$ cat src/rtl/msg_sequencer_if.sv
// Handshake and ROM bus of the message sequencer.
// The master side drives the controls and ROM data; the slave side is the sequencer.
interface msg_sequencer_if;
  logic       ena;
  logic [1:0] sel;
  logic       start;
  logic       stop;
  logic       loop;
  logic [3:0] rate;
  logic       ready;
  logic [7:0] rom_data;
  logic       rom_sel;
  logic [6:0] rom_addr;
  logic [7:0] char_out;
  logic       char_valid;
  logic       busy;
  logic       done;

  modport master (
    output ena, sel, start, stop, loop, rate, ready, rom_data,
    input  rom_sel, rom_addr, char_out, char_valid, busy, done
  );

  modport slave (
    input  ena, sel, start, stop, loop, rate, ready, rom_data,
    output rom_sel, rom_addr, char_out, char_valid, busy, done
  );
endinterface

$ cat src/rtl/msg_sequencer.sv
// Streams one of two ROM-resident messages character by character to a ready/valid sink,
// with an optional inter-character gap, looping and abort.
module msg_sequencer #(
  parameter int MSG0_LAST = 58,
  parameter int MSG1_LAST = 76
) (
  input  logic            clk,
  input  logic            rst_n,
  msg_sequencer_if.slave  bus
);

  typedef enum logic [2:0] {
    IDLE,
    FETCH,
    LATCH,
    PRESENT,
    GAP
  } state_t;

  state_t     state_q, state_d;
  logic [6:0] addr_q, addr_d;
  logic       sel_q, sel_d;
  logic [7:0] char_q, char_d;
  logic       valid_q, valid_d;
  logic       done_q, done_d;
  logic [3:0] cnt_q, cnt_d;

  logic [6:0] last_idx;
  logic       at_last;

  assign last_idx = sel_q ? 7'(MSG1_LAST) : 7'(MSG0_LAST);
  assign at_last  = (addr_q >= last_idx);

  always_ff @(posedge clk or negedge rst_n) begin
    if (!rst_n) begin
      state_q <= IDLE;
      addr_q  <= 7'd0;
      sel_q   <= 1'b0;
      char_q  <= 8'h00;
      valid_q <= 1'b0;
      done_q  <= 1'b0;
      cnt_q   <= 4'd0;
    end else begin
      state_q <= state_d;
      addr_q  <= addr_d;
      sel_q   <= sel_d;
      char_q  <= char_d;
      valid_q <= valid_d;
      done_q  <= done_d;
      cnt_q   <= cnt_d;
    end
  end

  always_comb begin
    state_d = state_q;
    addr_d  = addr_q;
    sel_d   = sel_q;
    char_d  = char_q;
    valid_d = valid_q;
    cnt_d   = cnt_q;
    // done is a strobe: it drops on every edge, including disabled ones.
    done_d  = 1'b0;

    if (bus.ena) begin
      if (bus.stop) begin
        state_d = IDLE;
        valid_d = 1'b0;
      end else begin
        case (state_q)
          IDLE: begin
            if (bus.start) begin
              // 01/10 select message 1, 00/11 select message 0.
              sel_d   = ^bus.sel;
              addr_d  = 7'd0;
              state_d = FETCH;
            end
          end
          FETCH: begin
            state_d = LATCH;
          end
          LATCH: begin
            char_d  = bus.rom_data;
            valid_d = 1'b1;
            state_d = PRESENT;
          end
          PRESENT: begin
            if (bus.ready) begin
              valid_d = 1'b0;
              if (at_last && !bus.loop) begin
                done_d  = 1'b1;
                state_d = IDLE;
              end else begin
                addr_d = at_last ? 7'd0 : addr_q + 7'd1;
                if (bus.rate == 4'd0) begin
                  state_d = FETCH;
                end else begin
                  cnt_d   = bus.rate;
                  state_d = GAP;
                end
              end
            end
          end
          GAP: begin
            cnt_d = cnt_q - 4'd1;
            if (cnt_q <= 4'd1) begin
              state_d = FETCH;
            end
          end
          default: begin
            state_d = IDLE;
          end
        endcase
      end
    end
  end

  assign bus.rom_sel    = sel_q;
  assign bus.rom_addr   = addr_q;
  assign bus.char_out   = char_q;
  assign bus.char_valid = valid_q;
  assign bus.busy       = (state_q != IDLE);
  assign bus.done       = done_q;

endmodule
$ cat src/flat_wrapper.sv
// flat-port wrapper written by rule: the top's interface ports become plain ports
module msg_sequencer_flat 
#(
  parameter int MSG0_LAST = 58,
  parameter int MSG1_LAST = 76
)
  (clk, rst_n, bus_ena, bus_sel, bus_start, bus_stop, bus_loop, bus_rate, bus_ready, bus_rom_data, bus_rom_sel, bus_rom_addr, bus_char_out, bus_char_valid, bus_busy, bus_done);
  msg_sequencer_if bus_i ();
  input  logic clk;
  input  logic rst_n;
  input wire logic [$bits(bus_i.ena)-1:0] bus_ena;
  input wire logic [$bits(bus_i.sel)-1:0] bus_sel;
  input wire logic [$bits(bus_i.start)-1:0] bus_start;
  input wire logic [$bits(bus_i.stop)-1:0] bus_stop;
  input wire logic [$bits(bus_i.loop)-1:0] bus_loop;
  input wire logic [$bits(bus_i.rate)-1:0] bus_rate;
  input wire logic [$bits(bus_i.ready)-1:0] bus_ready;
  input wire logic [$bits(bus_i.rom_data)-1:0] bus_rom_data;
  output wire logic [$bits(bus_i.rom_sel)-1:0] bus_rom_sel;
  output wire logic [$bits(bus_i.rom_addr)-1:0] bus_rom_addr;
  output wire logic [$bits(bus_i.char_out)-1:0] bus_char_out;
  output wire logic [$bits(bus_i.char_valid)-1:0] bus_char_valid;
  output wire logic [$bits(bus_i.busy)-1:0] bus_busy;
  output wire logic [$bits(bus_i.done)-1:0] bus_done;
  assign bus_i.ena = bus_ena;
  assign bus_i.sel = bus_sel;
  assign bus_i.start = bus_start;
  assign bus_i.stop = bus_stop;
  assign bus_i.loop = bus_loop;
  assign bus_i.rate = bus_rate;
  assign bus_i.ready = bus_ready;
  assign bus_i.rom_data = bus_rom_data;
  assign bus_rom_sel = bus_i.rom_sel;
  assign bus_rom_addr = bus_i.rom_addr;
  assign bus_char_out = bus_i.char_out;
  assign bus_char_valid = bus_i.char_valid;
  assign bus_busy = bus_i.busy;
  assign bus_done = bus_i.done;
  msg_sequencer #(.MSG0_LAST(MSG0_LAST), .MSG1_LAST(MSG1_LAST)) u_core (.clk(clk), .rst_n(rst_n), .bus(bus_i));
endmodule
$ cat config.mk
export PLATFORM = ihp-sg13g2
export DESIGN_NAME = msg_sequencer_flat
export DESIGN_NICKNAME = d
export VERILOG_FILES = /design/src/rtl/msg_sequencer_if.sv /design/src/rtl/msg_sequencer.sv /design/src/flat_wrapper.sv
export SDC_FILE = /design/constraint.sdc
export NUM_CORES = 1
export LEC_CHECK = 0
export BUFFER_PORTS_ARGS = -buffer_cell sg13g2_buf_4
export CORE_UTILIZATION = 39
export CTS_CLUSTER_DIAMETER = 60
export DETAILED_ROUTE_END_ITERATION = 12
export GPL_TIMING_DRIVEN = 0
export SLEW_MARGIN = 20
export SYNTH_ARGS = -nofsm -noshare
export SYNTH_HDL_FRONTEND = slang
export SYNTH_SLANG_ARGS = --single-unit
$ cat constraint.sdc
create_clock -name clk -period 1.25 [get_ports clk]
set_input_delay 0 -clock clk [delete_from_list [all_inputs] [get_ports clk]]
set_output_delay 0 -clock clk [all_outputs]
set_load 0.01 [all_outputs]
==> results by group, run 1 <==
Status
  • Outcome: complete, no violations

Global route
  • Vias in the first global route: 1425
  • GRT Total Usage: 5.75%
  • First-pass GRT wire length: 8950 µm
  • Total gr overflow: 0
  • Largest net degree at the start of global routing: 9
  • Antenna violations before repair: 0

Finish
  • Fillers: 369
  • Number of diodes: 0
  • Share of cells above drive strength 1: 27.6%
  • Final std cells w/o fill: 225
  • Syn-to-layout area delta: 34.3%
  • Core Util, Final: 54.5%
  • Nets: 245
  • Most frequent cells in the layout: buf_4, o21ai_1, dfrbpq_1, inv_1
  • Most common cell after layout, fill and taps aside: buf_4

Job
  • Max-cap violations: 0

Die
  • Rows: 21
  • Core area: 6480 µm²
  • I/O pins: 40
  • Width of the die: 117 µm
  • Die ar.: 13700 µm²
  • Die Y: 117 µm
  • Starting Density: 40.5%
  • Tapcells: 0

Timing
  • Final Cycle Share: 95.7%
  • Rel. slew slack: 85.2%
  • Final WS setup: 53.7 ps
  • Worst-margin pin slew: 371 ps
  • Final min period: 1200 ps
  • Pins over their fanout limit: 0
  • F_max: 0.836 GHz
  • Fin Clk Skew: 5.54 ps
  • Fin. max-slew vios: 0
  • Count of final setup violators: 0
  • Fin. Hold Viols: 0
  • Setup TNS Final: 0 ps

Yosys
  • Register area share after synthesis: 46.7%
  • Synthesized instance count: 158
  • Syn Area/Cell: 16.6 µm²
  • Yosys reg bits: 25
  • Synth unique cells: 31
  • Syn_nets: 179
  • Syn. warnings: 1
  • Mapped Area: 2630 µm²

Placed design
  • Placed cell count: 203
  • Place WS: -93.9 ps
  • Placer Congestion: 0.499
  • DP HPWL: 4380 µm
  • # port buffers: 39

Critical path
  • CP Class: flop to flop
  • Levels on crit path: 7
  • CP max-delay cell: dfrbpq_2
  • Max FO, Critical Path: 8
  • Worst endpoint required time: 1320 ps
  • Most common cell on crit path: o21ai_1
  • R2R Path Start: u_core.state_q[0]
  • R2R cell count: 7
  • CP bufs+invs: 2
  • Endpoint class of the critical path: flop
  • WP data arrival: 1260 ps
  • Critical Path Start: u_core.state_q[0]
  • Crit-path leading delay family: simple AND/OR/NAND/NOR gates
  • Max incr delay on CP: 210 ps
  • Worst setup SP type: flop
  • Crit path cell chain: buf_16, buf_2, or2_2, or4_1, o21ai_1, nand3b_1, o21ai_1

Power
  • Pwr/cell area: 690 nW/µm²
  • Leak pwr: 0.207 µW
  • Total power: 2430 µW
  • Max IR drop VDD: 11600 µV

CTS
  • Clock buffer depth: 2
  • TritonCTS clock tree: done
  • Skew-Pair Late Insertion Delay: 190 ps
  • Root Buffer: buf_4
  • Worst-path clk slew: 50 ps
  • Clock sinks: 25
  • CTS H-tree depth: 2
  • Total CTS buffers: 5

Routing
  • Drt first pass iters: 4
  • Routed len/inst: 24.7 µm
  • Routed Antenna Nets: 0
  • Iter 0 DRT Violations: 142
  • Final WL: 5550 µm
  • Vias: 1364
  • DRC Markers: 0
  • Via/cell ratio: 6.06

Worst hold path
  • Hold Crit Depth: 3
  • Hold wc startpoint: bus_loop
  • HP Class: input pin to flop
-- synth_stat cells, drive strengths merged --
cell type  number  area (µm²)
buf             3        76.2
nand3b          4        50.8
xnor2           1        14.5
nor2b           2        25.4
or4             3        43.5
and3            1        12.7
nor2            9        72.6
nand3           5        45.4
inv             8        43.5
or3             1        12.7
nor4            3        32.7
nand2          11        83.5
o21ai          32         290
mux2           10         181
nor3            8        79.8
dfrbpq         25        1220
a22oi           4        43.4
or2             3        29.0
a21o            4        50.8
nand2b          4        47.2
a21oi           7        68.9
nand4           3        32.7
and2            7        63.5
-- through the flow --
| step | cell area, µm² | hold WS (ps) |
|---|---|---|
| floorplan | 2630 | 78.8 |
| global placement | 3190 | 177 |
| detailed placement | 3240 | 182 |
| CTS | 3410 | 1.85 |
| global route | 3530 | 13.0 |
| finish | 3530 | 18.6 |
-- layer usage --
layer,global-route usage [%],wire (µm)
Metal3,9.25,2550
Metal2,14.3,2840
Metal5,0,0
Metal4,0.139,157
-- state kept, by name, indices dropped and copies added (netlist names) --
register	flops
u_core.bus.char_valid	1
u_core.bus.rom_addr	7
u_core.cnt_q	4
u_core.state_q	3
u_core.bus.done	1
u_core.bus.char_out	8
u_core.bus.rom_sel	1
-- area by class of cell --
cell class	count	area, µm²	area share [%]
Multi-Input combinational cell	122	1280	36.3
Sequential cell	25	1230	34.9
Timing Repair Buffer	59	806	22.8
Buffer	3	76.2	2.16
Clock buffer	5	72.6	2.06
Inverter	8	43.5	1.23
Clock inverter	3	16.3	0.463
-- power by group --
part | switching (µW) | internal (µW)
clock | 172 | 155
sequential | 104 | 1390
combinational | 251 | 365
-- kinds of logic after synthesis --
kind of cell / synth area share, %
xor gates and xnor gates: 0.553
buffers and inverters: 4.56
and+or+nand+nor: 24.1
AOI/OAI and AO/OA: 17.3
DFF: 46.7
muxes: 6.91
-- worst paths after layout --
path	endpoint	slack (ps)
hold / removal	u_core.bus.done	20
setup / recovery	u_core.cnt_q[3]	50
hold reg to reg	u_core.cnt_q[1]	320
setup reg to reg	u_core.cnt_q[3]	50
min in group asynchronous	u_core.state_q[0]	120
max in group asynchronous	u_core.bus.rom_addr[2]	730
-- tightest hold or removal path, stage by stage --
cell	delay [ps]
buf_4	70
a21o_1	70
nor4_1	40
-- timing repair --
item                                    CTS  global route
gates resized for setup                   3             3
hold buffers                              5             5
setup buffers                             0             4
endpoints found under the setup margin    9             9
endpoints found under the hold margin     5             5
pin swaps                                 0             5
No activity file was read; power rests on OpenSTA's default activity.
==> run 2: changes to the inputs <==
==> constraint.sdc (replaced) <==
create_clock -name clk -period 1.25 [get_ports clk]
set_input_delay 0 -clock clk [delete_from_list [all_inputs] [get_ports clk]]
set_output_delay 0 -clock clk [all_outputs]
set_load 0.1 [all_outputs]
==> run 2 against run 1 <==
- worst hold slack got worse by 4.5 ps
- maximum frequency increased by 0.83%
- sequential power about the same
- die area unchanged
- non-clock buffer count increased by 1
- largest cell class unchanged
- setup slack improved by 9.8 ps
- clock skew increased by 1.6 ps
- first-iteration DRC count decreased by 45%
- clock-buffer cell count unchanged
- combinational power increased by 92%
- utilization increased by 0.28 points
- via count increased by 2.3%
==> results by group, run 2 (synthesized netlist as in run 1, its figures left out) <==
Status
  • Outcome: complete, no violations

Placed design
  • # port buffers: 39 (unchanged)
  • DP HPWL: 4400 µm (+0.46%)
  • Post-placement cell area: 3240 µm² (+0.17%)
  • Placer Congestion: 0.484 (-2.9%)

Critical path
  • Endpoint class of the critical path: flop
  • R2r setup slk: 60 ps (about the same)
  • Worst r2r dst: u_core.cnt_q[3]
  • Max FO, Critical Path: 8 (unchanged)
  • R2R Path Start: u_core.state_q[0]
  • CP Class: flop to flop
  • Worst setup SP type: flop
  • Worst endpoint required time: 1340 ps (+20 ps)
  • WP data arrival: 1270 ps (about the same)
  • R2R cell count: 7 (unchanged)

CTS
  • Worst-path clk slew: 50 ps (about the same)
  • Skew-Pair Late Insertion Delay: 200 ps (about the same)
  • Total CTS buffers: 5 (unchanged)
  • Root Buffer: buf_4
  • TritonCTS clock tree: done
  • CTS H-tree depth: 2 (unchanged)
  • Clock sinks: 25 (unchanged)
  • Clock buffer depth: 2 (unchanged)

Die
  • Width of the die: 117 µm (unchanged)
  • Core area: 6480 µm² (unchanged)
  • Tapcells: 0 (unchanged)
  • Die ar.: 13700 µm² (unchanged)
  • Rows: 21 (unchanged)
  • Die Y: 117 µm (unchanged)
  • Starting Density: 40.5% (unchanged)
  • I/O pins: 40 (unchanged)

Timing
  • Final Cycle Share: 94.9% (-0.78 points)
  • Final min period: 1190 ps (-9.80 ps)
  • Pins over their fanout limit: 0 (unchanged)
  • Fin. Hold Viols: 0 (unchanged)
  • Count of final setup violators: 0 (unchanged)
  • Fin. max-slew vios: 0 (unchanged)
  • F_max: 0.843 GHz (+0.83%)
  • Setup TNS Final: 0 ps (unchanged)
  • Fin Clk Skew: 7.12 ps (+1.58 ps)
  • RSZ-0062 raised after global routing: true
  • Rel. slew slack: 86.2% (+1.0 points)
  • Worst-margin pin slew: 345 ps (-25.6 ps)

Routing
  • Routed len/inst: 25.2 µm (+2.2%)
  • Vias: 1395 (+2.3%)
  • Iter 0 DRT Violations: 78 (-45%)
  • Via/cell ratio: 6.17 (+1.8%)
  • Routed Antenna Nets: 0 (unchanged)
  • Drt first pass iters: 4 (unchanged)
  • DRC Markers: 0 (unchanged)
  • Final WL: 5700 µm (+2.7%)

Finish
  • Most frequent cells in the layout: buf_4, o21ai_1, dfrbpq_1, inv_1, dlygate4sd3_1
  • Nets: 246 (+0.41%)
  • Most common cell after layout, fill and taps aside: buf_4
  • Number of diodes: 0 (unchanged)
  • Share of cells above drive strength 1: 27.9% (+0.32 points)
  • Max FFs per register: 8 (unchanged)
  • Syn-to-layout area delta: 35.0%
  • Final Cell Area: 3550 µm² (+0.51%)

Power
  • Max IR drop VDD: 6970 µV (-40%)
  • Total power: 3020 µW (+24%)
  • Leak pwr: 0.210 µW (+1.2%)
  • Pwr/cell area: 852 nW/µm² (+24%)

Global route
  • GRT Total Usage: 5.97% (+0.22 points)
  • Vias in the first global route: 1434 (+0.63%)
  • First-pass GRT wire length: 9170 µm (+2.4%)
  • Antenna violations before repair: 0 (unchanged)
  • Largest net degree at the start of global routing: 9 (unchanged)
  • Total gr overflow: 0 (unchanged)

Worst hold path
  • Hold wc startpoint: bus_ready
  • Hold Path End: u_core.state_q[0]
  • HP Class: input pin to flop
  • Hold Crit Depth: 3 (unchanged)

Job
  • Max-cap violations: 0 (unchanged)
## run 2: changes by cell type in the layout (fill, tap and decap cells not counted)
| cell | change |
|---|---|
| dlygate4sd3_1 | +1 |
| dfrbpq_1 | -1 |
| dfrbpq_2 | +1 |
## run 2: how the worst max path moves through the flow
stage | start | endpoint | slack [ps] | depth (start not counted)
2_1_floorplan | u_core.bus.rom_addr[5] | u_core.bus.rom_addr[2] | 10 | 6
3_3_place_gp | u_core.state_q[1] | u_core.cnt_q[0] | 140 | 5
3_5_place_dp | u_core.state_q[0] | u_core.cnt_q[3] | -90 | 8
4_1_cts | u_core.state_q[0] | u_core.cnt_q[3] | 3 | 7
5_1_grt | u_core.bus.rom_addr[4] | u_core.bus.rom_addr[0] | -10 | 7
6_report | u_core.state_q[0] | u_core.cnt_q[3] | 60 | 7
## run 2: area by class of cell
| cell class | instances | area, µm² |
|---|---|---|
| repair buffers | 60 | 822 |
| fillers | 364 | 2930 |
| plain buffers | 3 | 76.2 |
| clock inverters | 3 | 16.3 |
| multi-input cells | 122 | 1280 |
| inverters | 8 | 43.5 |
| clock buffers | 5 | 72.6 |
| flip-flops and latches | 25 | 1230 |
## run 2: metrics by stage
step                worst slack [ps]  instances  util, %  hold slack (ps)
floorplan                       10.0        158        -             78.8
global placement                 139        197     49.4              183
detailed placement             -91.9        203     50.0              190
CTS                             2.61        221     54.0             1.39
global route                   -11.1        226     54.7             12.0
finish                          63.5        226     54.7             14.1
## run 2: critical path, stage by stage, from the launching register on
cell and delay (ps):
dfrbpq_2 220, buf_16 80, buf_2 110, or2_2 170, or4_1 200, a21oi_1 110, nor2b_2 120, o21ai_1 60
## run 2: timing repair
action	4_1_cts	5_1_grt
cloned	0	0
setup buffers	0	4
endpoints found under the hold margin	10	1
setup endpoints to repair	7	7
resized for setup	2	2
hold buffers	10	1
pin swaps	0	3
## run 2: metal layers
layer   up-vias  share of wire, %  track usage [%]  wire, µm
Metal2      648                57             15.8      3240
Metal3       25                42             8.94      2380
Metal5        -                 0                0         0
Metal4        0               1.3                0        73
Metal1      722                 -                -         -
## run 2: power breakdown
part | total, µW | internal, µW | switching, µW
clock network | 335 | 155 | 180
registers | 1500 | 1390 | 111
logic | 1180 | 381 | 804
==> run 3: changes to the inputs <==
--- a/config.mk
+++ b/config.mk
@@ -9,7 +9,6 @@
 export CORE_UTILIZATION = 39
 export CTS_CLUSTER_DIAMETER = 60
 export DETAILED_ROUTE_END_ITERATION = 12
-export GPL_TIMING_DRIVEN = 0
 export SLEW_MARGIN = 20
 export SYNTH_ARGS = -nofsm -noshare
 export SYNTH_HDL_FRONTEND = slang
==> run 3 against run 2 <==
- utilization decreased by 0.53 points
- clock skew about the same
- total power fell by 0.88%
- register-to-register slack improved by 70 ps
- clock power rose by 2%
- maximum frequency is 6.0% higher
- critical path depth stayed put
- clock-buffer cell count did not move
- setup slack improved by 67 ps
- die area did not move
- largest power group unchanged
==> results by group, run 3 (synthesized netlist as in run 1, its figures left out) <==
Status
  • Outcome: complete, no violations

Critical path
  • CP max-delay cell: dfrbpq_1
  • R2R cell count: 7 (unchanged)
  • Max incr delay on CP: 220 ps (about the same)
  • Endpoint class of the critical path: flop
  • Max FO, Critical Path: 6 (-2)
  • Crit path cell chain: buf_2, and3_1, a21o_1, nand2_2, buf_1, nor2_1, a22oi_1
  • Worst r2r dst: u_core.bus.rom_addr[6]
  • WP data arrival: 1190 ps (-80 ps)
  • Worst setup SP type: flop
  • R2R Path Start: u_core.state_q[1]
  • Worst endpoint required time: 1320 ps (-20 ps)
  • CP Class: flop to flop
  • R2r setup slk: 130 ps (+70 ps)

Finish
  • Number of diodes: 0 (unchanged)
  • Share of cells above drive strength 1: 26.2% (-1.7 points)
  • Max FFs per register: 8 (unchanged)
  • Most frequent cells in the layout: buf_4, o21ai_1, dfrbpq_1, buf_1
  • Most common cell after layout, fill and taps aside: buf_4
  • Syn-to-layout area delta: 33.7%
  • Final std cells w/o fill: 229 (+1.3%)
  • Nets: 249 (+1.2%)
  • Final Cell Area: 3510 µm² (-0.97%)

Placed design
  • # port buffers: 39 (unchanged)
  • Place WS: 113 ps (+205 ps)
  • Placer Congestion: 0.481 (-0.60%)
  • DP HPWL: 4250 µm (-3.5%)
  • Post-placement cell area: 3220 µm² (-0.73%)
  • Placed cell count: 207 (+2.0%)

CTS
  • Clock buffer depth: 2 (unchanged)
  • CTS H-tree depth: 2 (unchanged)
  • Worst-path clk slew: 50 ps (about the same)
  • Clock sinks: 25 (unchanged)
  • Root Buffer: buf_4
  • Skew-Pair Late Insertion Delay: 200 ps (about the same)
  • TritonCTS clock tree: done
  • Total CTS buffers: 5 (unchanged)

Timing
  • RSZ-0062 raised after global routing: false
  • Worst-margin pin slew: 285 ps (-59.9 ps)
  • Pins over their fanout limit: 0 (unchanged)
  • Rel. slew slack: 88.6% (+2.4 points)
  • Final Cycle Share: 89.6% (-5.3 points)
  • Count of final setup violators: 0 (unchanged)
  • Fin. Hold Viols: 0 (unchanged)
  • Final min period: 1120 ps (-66.7 ps)
  • Fin Clk Skew: 7.37 ps (+0.254 ps)
  • Setup TNS Final: 0 ps (unchanged)
  • Fin. max-slew vios: 0 (unchanged)
  • F_max: 0.893 GHz (+6.0%)
  • Final WS setup: 130 ps (+66.7 ps)

Die
  • Tapcells: 0 (unchanged)
  • Width of the die: 117 µm (unchanged)
  • Die ar.: 13700 µm² (unchanged)
  • Starting Density: 40.5% (unchanged)
  • Die Y: 117 µm (unchanged)
  • Core area: 6480 µm² (unchanged)
  • Rows: 21 (unchanged)
  • I/O pins: 40 (unchanged)

Routing
  • DRC Markers: 0 (unchanged)
  • Routed Antenna Nets: 0 (unchanged)
  • Via/cell ratio: 6.11 (-1.0%)
  • Drt first pass iters: 4 (unchanged)
  • Final WL: 5530 µm (-3.0%)
  • Vias: 1399 (+0.29%)
  • Routed len/inst: 24.1 µm (-4.3%)
  • Iter 0 DRT Violations: 83 (+6.4%)

Power
  • Pwr/cell area: 853 nW/µm² (about the same)
  • Leak pwr: 0.209 µW (about the same)
  • Total power: 2990 µW (-0.88%)
  • Max IR drop VDD: 7110 µV (+2.0%)

Global route
  • GRT Total Usage: 5.67% (-0.30 points)
  • Largest net degree at the start of global routing: 9 (unchanged)
  • Antenna violations before repair: 0 (unchanged)
  • First-pass GRT wire length: 8630 µm (-5.9%)
  • Total gr overflow: 0 (unchanged)
  • Vias in the first global route: 1384 (-3.5%)

Worst hold path
  • Hold Path End: u_core.state_q[0]
  • Hold Crit Depth: 3 (unchanged)
  • Hold wc startpoint: bus_ready
  • HP Class: input pin to flop

Job
  • Max-cap violations: 0 (unchanged)
run 3: cell count changes in the layout (fill, tap and decap cells not counted), sizes merged:
cell / before / now
buf: 57 / 60
run 3: repair_timing:
action	4_1_cts	5_1_grt
setup endpoints to repair	0	4
gates resized for setup	0	1
hold buffers	10	1
setup buffers	0	3
hold endpoints to repair	10	2
run 3: stage by stage:
stage               util, %  hold WS [ps]
CTS                    53.6          2.67
global placement       49.7           184
floorplan                 -          78.8
finish                 54.2          12.4
detailed placement     49.7           193
global route           54.2          16.9
run 3: worst max-delay path by stage:
stage                                      start                      to  slack, ps
after floorplan           u_core.bus.rom_addr[5]  u_core.bus.rom_addr[2]         10
after global placement         u_core.state_q[1]  u_core.bus.rom_addr[0]        140
after detailed placement  u_core.bus.rom_addr[4]  u_core.bus.rom_addr[6]        110
after CTS                 u_core.bus.rom_addr[4]  u_core.bus.rom_addr[6]         90
after global routing           u_core.state_q[1]  u_core.bus.rom_addr[6]         20
final                          u_core.state_q[1]  u_core.bus.rom_addr[6]        130
run 3: cell type report:
type	count	area (µm²)
Inverter	8	43.5
Timing Repair Buffer	66	867
Clock inverter	3	16.3
Multi-Input combinational cell	122	1280
Clock buffer	5	72.6
Sequential cell	25	1230
Fill cell	363	2970
run 3: report_power, final:
group          switching [µW]  internal [µW]
combinational             799            364
clock                     185            155
sequential                103           1390
total                    1090           1900
run 3: critical path: cells and delay by family, from the launching register on:
family          cells  cell delay, ps
simple gates        3             310
buf+inv             2             250
flops               1             220
compound gates      2             220
run 3: routing by layer:
layer | track usage, % | up-vias | wire length [µm]
Metal1 | - | 735 | -
Metal2 | 14.7 | 641 | 3070
Metal4 | 0 | 0 | 83
Metal3 | 8.76 | 23 | 2370
Metal5 | 0 | - | 0
